==> config.mk <==
export PLATFORM = asap7
export DESIGN_NAME = fft_frame_buffer
export DESIGN_NICKNAME = d
export VERILOG_FILES = /design/src/rtl/fft_frame_buffer.sv
export SDC_FILE = /design/constraint.sdc
export NUM_CORES = 1
export LEC_CHECK = 0
export ABC_AREA = 1
export ABC_CLOCK_PERIOD_IN_PS = 5660
export BUFFER_PORTS_ARGS = -buffer_cell BUFx3_ASAP7_75t_R
export CAP_MARGIN = 20
export CORE_ASPECT_RATIO = 1.25
export CORE_MARGIN = 1.5
export CORE_UTILIZATION = 50
export CORNER = WC
export CTS_CLUSTER_DIAMETER = 25
export DETAILED_ROUTE_END_ITERATION = 10
export PLACE_DENSITY = 0.82
export SYNTH_ARGS = -nofsm -noshare
export SYNTH_HDL_FRONTEND = slang
export SYNTH_SLANG_ARGS = --single-unit
==> constraint.sdc <==
# times in ps, capacitances in fF
create_clock -name clk -period 5660 [get_ports clk]
set_input_delay 566 -clock clk [delete_from_list [all_inputs] [get_ports clk]]
set_output_delay 566 -clock clk [all_outputs]
set_load 2 [all_outputs]
==> src/rtl/fft_frame_buffer.sv <==
// fft_frame_buffer
// Ping-pong serial-to-parallel frame buffer between the FIR and the FFT.
// FIR samples are packed into N-sample frames, alternating between two banks.
// Each completed bank is presented in parallel through a valid/ready handshake.
// While the FFT drains one bank, the other bank keeps filling.

module fft_frame_buffer #(
   parameter int DW = 16,
   parameter int N  = 16
) (
   input  logic                 clk,
   input  logic                 rst,
   input  logic                 fir_valid,
   input  logic signed [DW-1:0] fir_d,
   input  logic                 frame_ready,
   output logic                 frame_valid,
   output logic [N*DW-1:0]      frame_data,
   output logic [7:0]           frame_index,
   output logic                 overflow
);

   localparam int              CW       = (N > 1) ? $clog2(N) : 1;
   localparam logic [CW-1:0]   LAST_IDX = CW'(N - 1);

   // Sample storage: two banks of N registers each.
   logic signed [DW-1:0] mem_q [2][N];
   logic signed [DW-1:0] mem_d [2][N];

   // Bank bookkeeping.
   logic [1:0]    full_q,        full_d;
   logic          wr_bank_q,     wr_bank_d;
   logic          rd_bank_q,     rd_bank_d;
   logic [CW-1:0] wr_cnt_q,      wr_cnt_d;
   logic [7:0]    frame_index_q, frame_index_d;
   logic          overflow_q,    overflow_d;

   // Per-cycle decisions.
   logic wr_en;
   logic wr_drop;
   logic wr_last;
   logic rd_xfer;

   // Write/read decisions, and the next state of flags, pointers and counters.
   // Both decisions use the registered full flags. A bank released this cycle
   // therefore cannot also take a sample this cycle.
   always_comb begin
      wr_en         = fir_valid && !full_q[wr_bank_q];
      wr_drop       = fir_valid &&  full_q[wr_bank_q];
      wr_last       = wr_en && (wr_cnt_q == LAST_IDX);
      rd_xfer       = full_q[rd_bank_q] && frame_ready;

      full_d        = full_q;
      wr_bank_d     = wr_bank_q;
      rd_bank_d     = rd_bank_q;
      wr_cnt_d      = wr_cnt_q;
      frame_index_d = frame_index_q;
      overflow_d    = overflow_q;

      if (wr_en) begin
         if (wr_last) begin
            wr_cnt_d          = '0;
            wr_bank_d         = ~wr_bank_q;
            full_d[wr_bank_q] = 1'b1;
         end else begin
            wr_cnt_d = wr_cnt_q + 1'b1;
         end
      end

      if (wr_drop) begin
         overflow_d = 1'b1;
      end

      // The read-clear never hits the write bank, so it can follow the write-set.
      if (rd_xfer) begin
         full_d[rd_bank_q] = 1'b0;
         rd_bank_d         = ~rd_bank_q;
         frame_index_d     = frame_index_q + 8'd1;
      end
   end

   // Bank contents: only the addressed slot of the write bank changes.
   always_comb begin
      mem_d = mem_q;
      if (wr_en) begin
         mem_d[wr_bank_q][wr_cnt_q] = fir_d;
      end
   end

   // State registers. Reset clears everything, including the sample banks.
   always_ff @(posedge clk or posedge rst) begin
      if (rst) begin
         full_q        <= '0;
         wr_bank_q     <= 1'b0;
         rd_bank_q     <= 1'b0;
         wr_cnt_q      <= '0;
         frame_index_q <= '0;
         overflow_q    <= 1'b0;
         for (int b = 0; b < 2; b++) begin
            for (int k = 0; k < N; k++) begin
               mem_q[b][k] <= '0;
            end
         end
      end else begin
         full_q        <= full_d;
         wr_bank_q     <= wr_bank_d;
         rd_bank_q     <= rd_bank_d;
         wr_cnt_q      <= wr_cnt_d;
         frame_index_q <= frame_index_d;
         overflow_q    <= overflow_d;
         mem_q         <= mem_d;
      end
   end

   // Read side: present the bank under the read pointer.
   assign frame_valid = full_q[rd_bank_q];
   assign frame_index = frame_index_q;
   assign overflow    = overflow_q;

   for (genvar k = 0; k < N; k++) begin : g_frame_out
      assign frame_data[k*DW +: DW] = mem_q[rd_bank_q][k];
   end

endmodule

Word level (Yosys, flattened, before mapping)
Cells that the tools add are included.

cells by class
  bitwise gates (word level) = 8
  equal/unequal tests = 1
  $lt $le $gt $ge = 9
  reduce and logical (&&, ||, !) cells = 10
  multiplexer cells = 20
  $add $sub $neg = 2

operators with widths
  operator             count
  $mux 256             4
  $bwmux 512           1
  $demux 256 s1        1
  $demux 16 s4         1
  $mux 16              1
  $add 8x1->8 const B  1
  $logic_and 1x1->1    8
  $mux 1               6
  $mux 2               3
  $ge 5x5->1 const B   1
  $lt 5x1->1 const B   1
  $not 4->5            1
  $add 4x1->4 const B  1
  $eq 4x4->1 const B   1
  $ge 2x2->1 const B   2
  $lt 1x2->1 const B   2
  $mux 4               1
  $not 1->2            2
  $and 2x2->2          1
  $demux 1 s1          2
  $ge 1x1->1 const B   2
  $lt 2x1->1 const B   1
  $not 1->1            2
  $not 2->2            1
  3 further kinds      3

word-level totals
  logic and storage cells = 88
  input bits = 20
  register bits = 529
  output and inout bits = 266

Logic depth before layout (Yosys ltp)
Gate-level depths: netlist of run 1.

  word-level depth = 9
  gate-level depth with buffers = 9
  gate-level depth less buffers = 8

Worst setup path after synthesis of run 1
No wires, ideal clock.

  path kind = flip-flop to output port
  from = register rd_bank_q
  to = output port frame_data[198]
  path slack = 4772.5 ps
  cell stages (with the launch flop) = 6
  data arrival time = 321.5 ps
  path buffers = 3
  cell sequence = DFFASRHQNx1 -> BUFx2 -> BUFx2 -> INVx2 -> BUFx2 -> AOI21x1

between the ends
  word-level cells in the longest chain between the ends = 4

RTL lines
  what                             line  RTL
  start: declaration               32    logic rd_bank_q, rd_bank_d;
  start signal: assignment         106   rd_bank_q <= rd_bank_d;
  $not 1->2 (not written as such)  120   assign frame_data[k*DW +: DW] = mem_q[rd_bank_q][k];
  $mux 256 (3 in a row)            n/a
  end: declaration                 17    output logic [N*DW-1:0] frame_data,

Every way passes these cells. The select of a mux whose other input is x is not followed.

Worst setup path in the final report of run 1
  from = register rd_bank_q
  to = output port frame_data[62]

Same word-level chain as after synthesis.

==> flow_metrics.py, run 1 <==
metrics = {
    "die": {
        "die_y_um": 34.13,
        "ios": 286,
        "coreArea_um2": 764.6,
        "start_util": 0.5068,
        "fp-row-count": 114,
        "die_x_um": 27.90,
        "die_area_um2": 952.1,
    },
    "power_and_ir_drop": {
        "irDropWorstVdd_v": 0.0004019,
        "power.density_nw_per_um2": 1006,
        "leakagePower_nw": 4038,
        "power_mw": 0.4404,
    },
    "sta": {
        "tns_ps": 0,
        "rsz0062_at_grt": "false",
        "drv_slew": 0,
        "fin_skew_ps": 17.67,
        "fin_crit_sh": 0.2729,
        "relSlewSlack": 0.1106,
        "period_minus_slack_ps": 1545,
        "setup_viol": 0,
        "worst_pin_slew_ps": 284.6,
        "max_freq_mhz": 647.3,
        "hold_viol": 0,
    },
    "global_routing": {
        "gr-total-overflow": 0,
        "grt_usage": 0.1143,
        "grt_max_degree": 92,
        "grt_pass1_wl_um": 13600,
        "grt_pass1_vias": 22460,
    },
    "synthesis": {
        "synthDominantCellAreaShare": 0.5175,
        "synth_ff_type": "DFFASRHQNx1",
        "yosysTopAreaCell": "DFFASRHQNx1",
        "async_flop_share": 1.000,
        "syn_inst": 2668,
        "yosysMostFrequentCell": "DFFASRHQNx1",
        "synth-seq-cells": 529,
        "syn_area_um2": 387.5,
        "synth.top_cells.by_count": "DFFASRHQNx1 (529), NOR2x1 (477), AO21x1 (463)",
        "synthTopCellsByArea": "DFFASRHQNx1 (52%), NOR2x1 (11%), AO21x1 (10%)",
        "ys_warn_count": 1,
        "ys_types": 27,
        "syn_area_per_cell_um2": 0.1452,
        "yosysSeqAreaShare": 0.5175,
    },
    "detailed_routing": {
        "drt_first_pass_iters": 4,
        "via_count": 26340,
        "postRouteAntennaNets": 0,
        "drt_wl_total_um": 9291,
        "viasPerCell": 7.314,
        "wl_per_cell_um": 2.580,
        "drc": 0,
        "drt_iter0_markers": 777,
    },
    "setup_path": {
        "critPathLaunch": "rd_bank_q",
        "critPathCapture": "frame_data[62]",
        "cp_slowest_cell": "BUFx2",
        "cp-start-kind": "register",
        "max_stage_delay_ps": 150,
        "crit_chain": "BUFx5 > BUFx2 > BUFx5 > BUFx3 > NOR2x1 > AO21x1 > BUFx3",
        "endpoint_kind": "output port",
        "r2r_start": "full_q[1]",
        "rrSetupSlack_ps": 4911,
        "crit_fanout": 80,
        "worst_ep_arrival_time_ps": 979,
        "required_ps": 5094,
        "worstReg2RegEnd": "mem_q[71]",
        "reg2regPathDepth": 7,
        "path_class": "register to output port",
    },
    "worst_hold_path": {
        "holdCritPathClass": "register to register",
        "worstHoldStart": "frame_index[6]",
    },
    "placed_design": {
        "post-dp-hpwl_um": 6103,
        "io_buffer_count": 285,
        "place.gp.congestion": 0.5699,
    },
    "clock_tree": {
        "htreeDepth": 1,
        "cts_max_path_buffers": 3,
        "ctsResizeCount": 0,
        "clk_latency_ps": 147,
        "ctsRootBufferMaster": "BUFx8",
        "cts_buffers": 28,
        "cts_tree": "done",
        "cts_setup_buffers": 0,
        "cts_hold_buffers": 0,
        "clkSinkCount": 529,
        "clk_pin_slew_ps": 25,
    },
    "status": {
        "status": "finished, final reports clean",
    },
    "finish": {
        "antenna_cells": 0,
        "final_layout_size_suffix_gt1_frac": 0.1998,
        "syn_to_final_growth_pct": 12.95,
        "fin_nets": 3373,
    },
    "flow_run": {
        "max_cap_violations": 0,
    },
}
## routing by layer
metal	up-vias	GRT usage	wire [µm]
M1	9236	-	-
M2	14830	0.2862	3154
M3	2081	0.2311	4542
M4	186	0.02718	1385
M5	2	0.01643	208
M6	0	0	1
M7	-	0	0
## worst min-delay path by stage
stage / cells after the start / slack (ps) / endpoint
2_1_floorplan: 1 / 88 / frame_index[6]
3_3_place_gp: 1 / 93 / frame_index[6]
3_5_place_dp: 1 / 93 / frame_index[6]
4_1_cts: 1 / 92 / frame_index[6]
5_1_grt: 1 / 97 / frame_index[3]
6_report: 1 / 93 / frame_index[6]
## logic make-up after synthesis
| kind of cell | Yosys count | share of synthesized area |
|---|---|---|
| AO/OA/AOI/OAI | 852 | 0.2135 |
| AND/OR/NAND/NOR | 789 | 0.1831 |
| flip-flops | 529 | 0.5175 |
| buffers and inverters | 493 | 0.08420 |
| XOR/XNOR | 4 | 0.001655 |
| other | 1 | 0.0001129 |
## critical path: cells and delay by family, from the launching register on
kind,cells,cell delay [ps]
buf+inv,5,570
flops,1,89
simple gates,1,46
compound gates,1,41
## per-stage QoR
stage	setup WS [ps]	utilization	hold slack (ps)	area [µm²]	instances
after floorplan	2493	-	87.95	410.6	3196
after global placement	4317	0.5577	92.80	426.4	3551
after detailed placement	4313	0.5577	92.65	426.4	3551
after CTS	4148	0.5725	92.35	437.7	3601
after global routing	4088	0.5725	96.60	437.7	3601
final	4115	0.5725	92.67	437.7	3601
## area by class of cell
type / count / area, µm²
Clock inverter: 7 / 0.5832
Inverter: 297 / 13.43
Timing Repair Buffer: 323 / 28.33
Tie cell: 529 / 23.14
Fill cell: 3919 / 326.9
Multi-Input combinational cell: 1645 / 154.3
Tap cell: 228 / 6.648
Sequential cell: 529 / 200.5
Clock buffer: 43 / 10.72
## flip-flops by register name, summed over array words and instances (netlist names)
name / cells
full_q: 2
wr_cnt_q: 4
rd_bank_q: 1
overflow: 1
wr_bank_q: 1
mem_q: 512
frame_index: 8
## where the power goes
| group | switching [mW] | internal, mW | leakage [nW] |
|---|---|---|---|
| registers | 0.0222 | 0.133 | 1280 |
| clock network | 0.0296 | 0.0313 | 236 |
| logic | 0.111 | 0.109 | 2520 |
## cells in the final DEF (no fill, tap or decap), types with 30 or more instances in the layout
master	instances
INVx1	273
DFFASRHQNx1	529
OA21x2	164
NOR2x1	477
TIEHIx1	529
AND2x2	32
NAND2x1	243
BUFx3	288
AO21x2	54
AO21x1	463
OAI21x1	148
BUFx2	30
Power figures use the tool's default switching activity.
==> run 2: changes to the inputs <==
- ABC_CLOCK_PERIOD_IN_PS: 5660 -> 1490
- clock period: 5660 -> 1490 ps (I/O delays scaled with it)
==> run 2 against run 1 <==
Effect of this change:
- hold slack lost 58 ps
- combinational power grew to 3.7 times the previous value
- worst setup slack lost 3600 ps
- clock power grew to 3.8 times the previous value
- die area is the same
- non-clock buffer count grew 6
- critical path depth shrank 2
- cell area is essentially flat
- via count grew 0.52%
- clock skew shrank 0.40 ps
- sequential cell count is the same
- global-route usage grew 0.28 points
==> flow_metrics.py, run 2 (synthesis results as in run 1) <==
metrics = {
    "setup_path": {
        "cp-start-kind": "register",
        "rrSetupSlack_ps": 745,
        "r2r_start": "full_q[1]",
        "worstReg2RegEnd": "mem_q[167]",
        "endpoint_kind": "output port",
        "worst_ep_arrival_time_ps": 801,
        "critPathCapture": "frame_data[50]",
        "required_ps": 1341,
        "crit_fanout": 73,
        "critPathLaunch": "rd_bank_q",
        "reg2regPathDepth": 8,
        "path_class": "register to output port",
    },
    "worst_hold_path": {
        "holdCritPathClass": "input pin to asynchronous set/reset pin",
    },
    "finish": {
        "final_cell_mix": "DFFASRHQNx1 (529), TIEHIx1 (529), NOR2x1 (477), AO21x1 (463), BUFx3 (286)",
        "regMostFlops": "mem_q",
        "syn_to_final_growth_pct": 13.02,
        "largest_reg_flops": 512,
        "fin_nets": 3379,
        "antenna_cells": 0,
        "final_layout_size_suffix_gt1_frac": 0.2012,
    },
    "clock_tree": {
        "cts_setup_buffers": 0,
        "htreeDepth": 1,
        "ctsResizeCount": 0,
        "cts_tree": "done",
        "clkSinkCount": 529,
        "cts_hold_buffers": 0,
        "clk_latency_ps": 146,
        "clk_pin_slew_ps": 26,
        "cts_max_path_buffers": 3,
        "ctsRootBufferMaster": "BUFx8",
        "cts_buffers": 28,
    },
    "power_and_ir_drop": {
        "power.density_nw_per_um2": 3796,
        "power_mw": 1.663,
        "leakagePower_nw": 4040,
        "irDropWorstVdd_v": 0.001536,
    },
    "die": {
        "start_util": 0.5068,
        "ios": 286,
        "coreArea_um2": 764.6,
        "die_x_um": 27.90,
        "die_area_um2": 952.1,
        "fp-row-count": 114,
        "die_y_um": 34.13,
    },
    "detailed_routing": {
        "wl_per_cell_um": 2.622,
        "drc": 0,
        "postRouteAntennaNets": 0,
        "viasPerCell": 7.340,
        "drt_first_pass_iters": 4,
        "via_count": 26480,
        "drt_iter0_markers": 896,
        "drt_wl_total_um": 9456,
    },
    "status": {
        "status": "finished, final reports clean",
    },
    "global_routing": {
        "grt_usage": 0.1171,
        "grt_max_degree": 85,
        "gr-total-overflow": 0,
        "grt_pass1_vias": 22710,
        "grt_pass1_wl_um": 13910,
    },
    "sta": {
        "hold_viol": 0,
        "worst_pin_slew_ps": 274.2,
        "max_freq_mhz": 1053,
        "rsz0062_at_grt": "false",
        "fin_crit_sh": 0.6376,
        "setup_viol": 0,
        "fin_skew_ps": 17.27,
        "period_minus_slack_ps": 950.0,
        "drv_slew": 0,
        "relSlewSlack": 0.1432,
        "tns_ps": 0,
    },
    "placed_design": {
        "post-dp-hpwl_um": 6343,
        "io_buffer_count": 285,
        "place.gp.congestion": 0.5761,
    },
    "flow_run": {
        "max_cap_violations": 0,
    },
}
[run 2: cell count changes in the layout (fill, tap and decap cells not counted), sizes merged]
cell	change
BUF	+2
INV	+4
[run 2: worst max-delay path, stage by stage (launching register included)]
cell and delay, ps:
DFFASRHQNx1 171, BUFx5 113, BUFx5 146, NOR2x1 51
AO21x1 41, BUFx3 32
[run 2: stage by stage]
stage	setup WS, ps	hold slack, ps	cells	utilization	cell area (µm²)
after floorplan	53.23	87.95	3196	-	410.6
after detailed placement	739.6	95.65	3557	0.5581	426.7
after CTS	574.1	29.87	3607	0.5728	438.0
final	540.0	34.88	3607	0.5728	438.0
after global placement	747.7	92.43	3557	0.5581	426.7
after global routing	526.2	29.84	3607	0.5728	438.0
[run 2: final cells by class]
class | count | area, µm²
repair buffers | 329 | 28.65
inverters | 297 | 13.46
well taps | 228 | 6.648
flip-flops and latches | 529 | 200.5
multi-input cells | 1645 | 154.3
fillers | 3862 | 326.6
clock inverters | 11 | 0.8894
tie cells | 529 | 23.14
clock buffers | 39 | 10.35
[run 2: worst min-delay path by stage]
stage	from	endpoint	depth (start not counted)
after CTS	fir_valid	overflow	2
after global placement	frame_index[6]	frame_index[6]	1
after global routing	fir_valid	overflow	2
final	rst	mem_q[324]	2
after floorplan	frame_index[6]	frame_index[6]	1
after detailed placement	frame_index[6]	frame_index[6]	1
[run 2: power breakdown]
group / switching (mW) / internal [mW]
Combinational: 0.418 / 0.414
Clock: 0.114 / 0.117
Sequential: 0.0905 / 0.504
[run 2: routing by layer]
metal | vias up | GRT usage | wire length, µm
M2 | 14790 | 0.2933 | 3182
M1 | 9248 | - | -
M4 | 202 | 0.02604 | 1394
M3 | 2235 | 0.2363 | 4624
M7 | - | 0 | 0
M5 | 2 | 0.01919 | 252
M6 | 0 | 0 | 2
==> run 3: changes to the inputs <==
- ABC_AREA: 1 -> 0
- ABC_CLOCK_PERIOD_IN_PS: 1490 -> 943
- clock period: 1490 -> 943 ps (I/O delays scaled with it)
==> run 3 against run 2 <==
Effect of this change:
- count of clock-buffer cells in the layout rose by 3
- hold slack got worse by 17 ps
- sequential cell count did not move
- critical path type unchanged
- largest power group unchanged
- highest routed layer unchanged
==> flow_metrics.py, run 3 <==
metrics = {
    "finish": {
        "final_layout_size_suffix_gt1_frac": 0.3861,
        "layout_commonest_cell": "NAND2x1",
        "design_area_um2": 431.5,
        "finalNonFillerCells": 3311,
        "antenna_cells": 0,
        "syn_to_final_growth_pct": 14.19,
        "fin_nets": 3084,
        "regMostFlops": "mem_q",
        "multi_input_area_um2": 158.9,
        "fillCellCount": 3554,
        "area.sequential_um2": 200.5,
        "final_cell_mix": "NAND2x1 (538), DFFASRHQNx1 (529), TIEHIx1 (529), OA21x2 (514), BUFx3 (285)",
        "largest_reg_flops": 512,
    },
    "sta": {
        "worst_pin_slew_ps": 311.9,
        "rsz0062_at_grt": "false",
        "fin_ws_ps": 93.28,
        "period_minus_slack_ps": 849.7,
        "fin_skew_ps": 15.33,
        "setup_viol": 0,
        "relSlewSlack": 0.02543,
        "max_freq_mhz": 1177,
        "hold_viol": 0,
        "fin_crit_sh": 0.9011,
        "drv_slew": 0,
        "tns_ps": 0,
    },
    "detailed_routing": {
        "wl_m4_um": 1232,
        "drt_wl_total_um": 8793,
        "wl_per_cell_um": 2.656,
        "viasPerCell": 7.588,
        "drt_first_pass_iters": 4,
        "drc": 0,
        "via_count": 25120,
        "wl_m2_um": 2997,
        "postRouteAntennaNets": 0,
        "drt_iter0_markers": 808,
        "dr_wl_m3_um": 4391,
    },
    "setup_path": {
        "cp-start-kind": "register",
        "crit_fanout": 100,
        "rrSetupSlack_ps": 344,
        "worst_ep_arrival_time_ps": 755,
        "required_ps": 849,
        "path_class": "register to output port",
        "endpoint_kind": "output port",
    },
    "global_routing": {
        "grt_pass1_wl_um": 13460,
        "grt_max_degree": 113,
        "grt_usage": 0.1112,
        "gr-usage-m2": 0.2771,
        "grt_pass1_vias": 22340,
        "m3_usage": 0.2261,
        "grt_most_used_layer": "M2",
        "use_m4": 0.02827,
        "gr-total-overflow": 0,
    },
    "die": {
        "ios": 286,
        "coreArea_um2": 749.6,
        "start_util": 0.5041,
        "die_x_um": 27.59,
        "die_area_um2": 930.6,
        "die_y_um": 33.73,
        "fp-row-count": 113,
    },
    "synthesis": {
        "async_flop_share": 1.000,
        "synth_ff_type": "DFFASRHQNx1",
        "yosysSeqAreaShare": 0.5307,
        "ys_types": 27,
        "synthDominantCellAreaShare": 0.5307,
        "syn_inst": 2386,
        "syn_area_um2": 377.9,
        "synthTopCellsByArea": "DFFASRHQNx1 (53%), OA21x2 (14%), NAND2x1 (12%)",
        "yosysTopAreaCell": "DFFASRHQNx1",
        "synth-seq-cells": 529,
        "yosysMostFrequentCell": "NAND2x1",
        "ys_warn_count": 1,
        "syn_area_per_cell_um2": 0.1584,
        "synth.top_cells.by_count": "NAND2x1 (538), DFFASRHQNx1 (529), OA21x2 (514)",
    },
    "clock_tree": {
        "cts_setup_buffers": 0,
        "cts_hold_buffers": 4,
        "htreeDepth": 1,
        "ctsResizeCount": 0,
        "clkSinkCount": 529,
        "clk_pin_slew_ps": 25,
        "cts_max_path_buffers": 3,
        "cts_buffers": 28,
        "cts_tree": "done",
        "clk_latency_ps": 145,
        "ctsRootBufferMaster": "BUFx8",
    },
    "placed_design": {
        "place_inst": 3254,
        "io_buffer_count": 285,
        "place.gp.congestion": 0.5699,
        "dp_slack_ps": 298.5,
        "post-dp-hpwl_um": 5632,
        "placed_area_um2": 418.7,
    },
    "flow_run": {
        "max_cap_violations": 0,
    },
    "power_and_ir_drop": {
        "intPower_mw": 1.690,
        "p_clk_frac": 0.141,
        "swShare": 0.3479,
        "p_comb_frac": 0.453,
        "power.density_nw_per_um2": 6021,
        "p_sw_mw": 0.9039,
        "irDropWorstVdd_v": 0.002374,
        "p_seq_frac": 0.406,
        "leakagePower_nw": 4453,
    },
    "worst_hold_path": {
        "holdCritPathClass": "input pin to asynchronous set/reset pin",
    },
    "status": {
        "status": "finished, final reports clean",
    },
}
-- run 3: changes by cell type in the layout (fill, tap and decap cells not counted), moves of 54 or more --
cell and delta:
OAI21x1 -146, INVx1 -257, AO21x2 -54, NOR2x1 -473
NAND2x1 +295, AO21x1 -460, AOI21x1 +237, OA21x2 +350
AND2x2 +235
-- run 3: per-stage QoR --
stage / total power [mW] / util / hold WS (ps)
after floorplan: 1.927 / - / 77.54
after global placement: 2.213 / 0.5585 / 81.51
after detailed placement: 2.232 / 0.5585 / 81.87
after CTS: 2.599 / 0.5746 / 11.52
after global routing: 2.685 / 0.5756 / 9.362
final: 2.598 / 0.5756 / 18.02
-- run 3: layout make-up --
cell class,instances,area share
clock buffer,42,0.02484
clock inverter,9,0.002365
inverter,20,0.002602
multi-input combinational,1625,0.3683
sequential,529,0.4648
tap,226,0.01527
tie,529,0.05363
timing repair buffer,331,0.06829
-- run 3: power groups by stage --
| stage | logic, mW | registers [mW] | clock network, mW |
|---|---|---|---|
| floorplan | 0.890 | 1.04 | 0 |
| global placement | 1.16 | 1.06 | 0 |
| detailed placement | 1.17 | 1.06 | 0 |
| CTS | 1.18 | 1.05 | 0.370 |
| global route | 1.23 | 1.07 | 0.386 |
| finish | 1.18 | 1.05 | 0.368 |
-- run 3: logic make-up after synthesis --
logic type             after synthesis  share of synthesized area
flip-flops                         529                     0.5307
buffers and inverters              231                    0.04866
AO/OA/AOI/OAI                      779                     0.2204
AND/OR/NAND/NOR                    837                     0.1963
other                                1                  0.0001158
XOR/XNOR                             9                   0.003820
-- run 3: per-layer routing --
layer  share of wire  up-vias
M1                 -     8598
M2              0.34    14360
M3              0.50     1973
M4              0.14      193
M5             0.019        2
M6           0.00034        0
M7                 0        -
-- run 3: critical path: stages, from the launching register on --
cell         delay [ps]
DFFASRHQNx1         110
BUFx5                95
BUFx5                85
BUFx24               48
BUFx16f              53
AND2x2               58
AOI21x1              27
BUFx3                44
-- run 3: path summary, 6_finish.rpt --
kind / from / to / cells past startpoint
worst min register to register: overflow / overflow / 1
worst max-delay path: rd_bank_q / frame_data[131] / 7
worst max register to register: wr_bank_q / mem_q[103] / 5
worst min-delay path: rst / mem_q[150] / 4
min in group clk: frame_ready / rd_bank_q / 4
max in group asynchronous: rst / mem_q[253] / 6
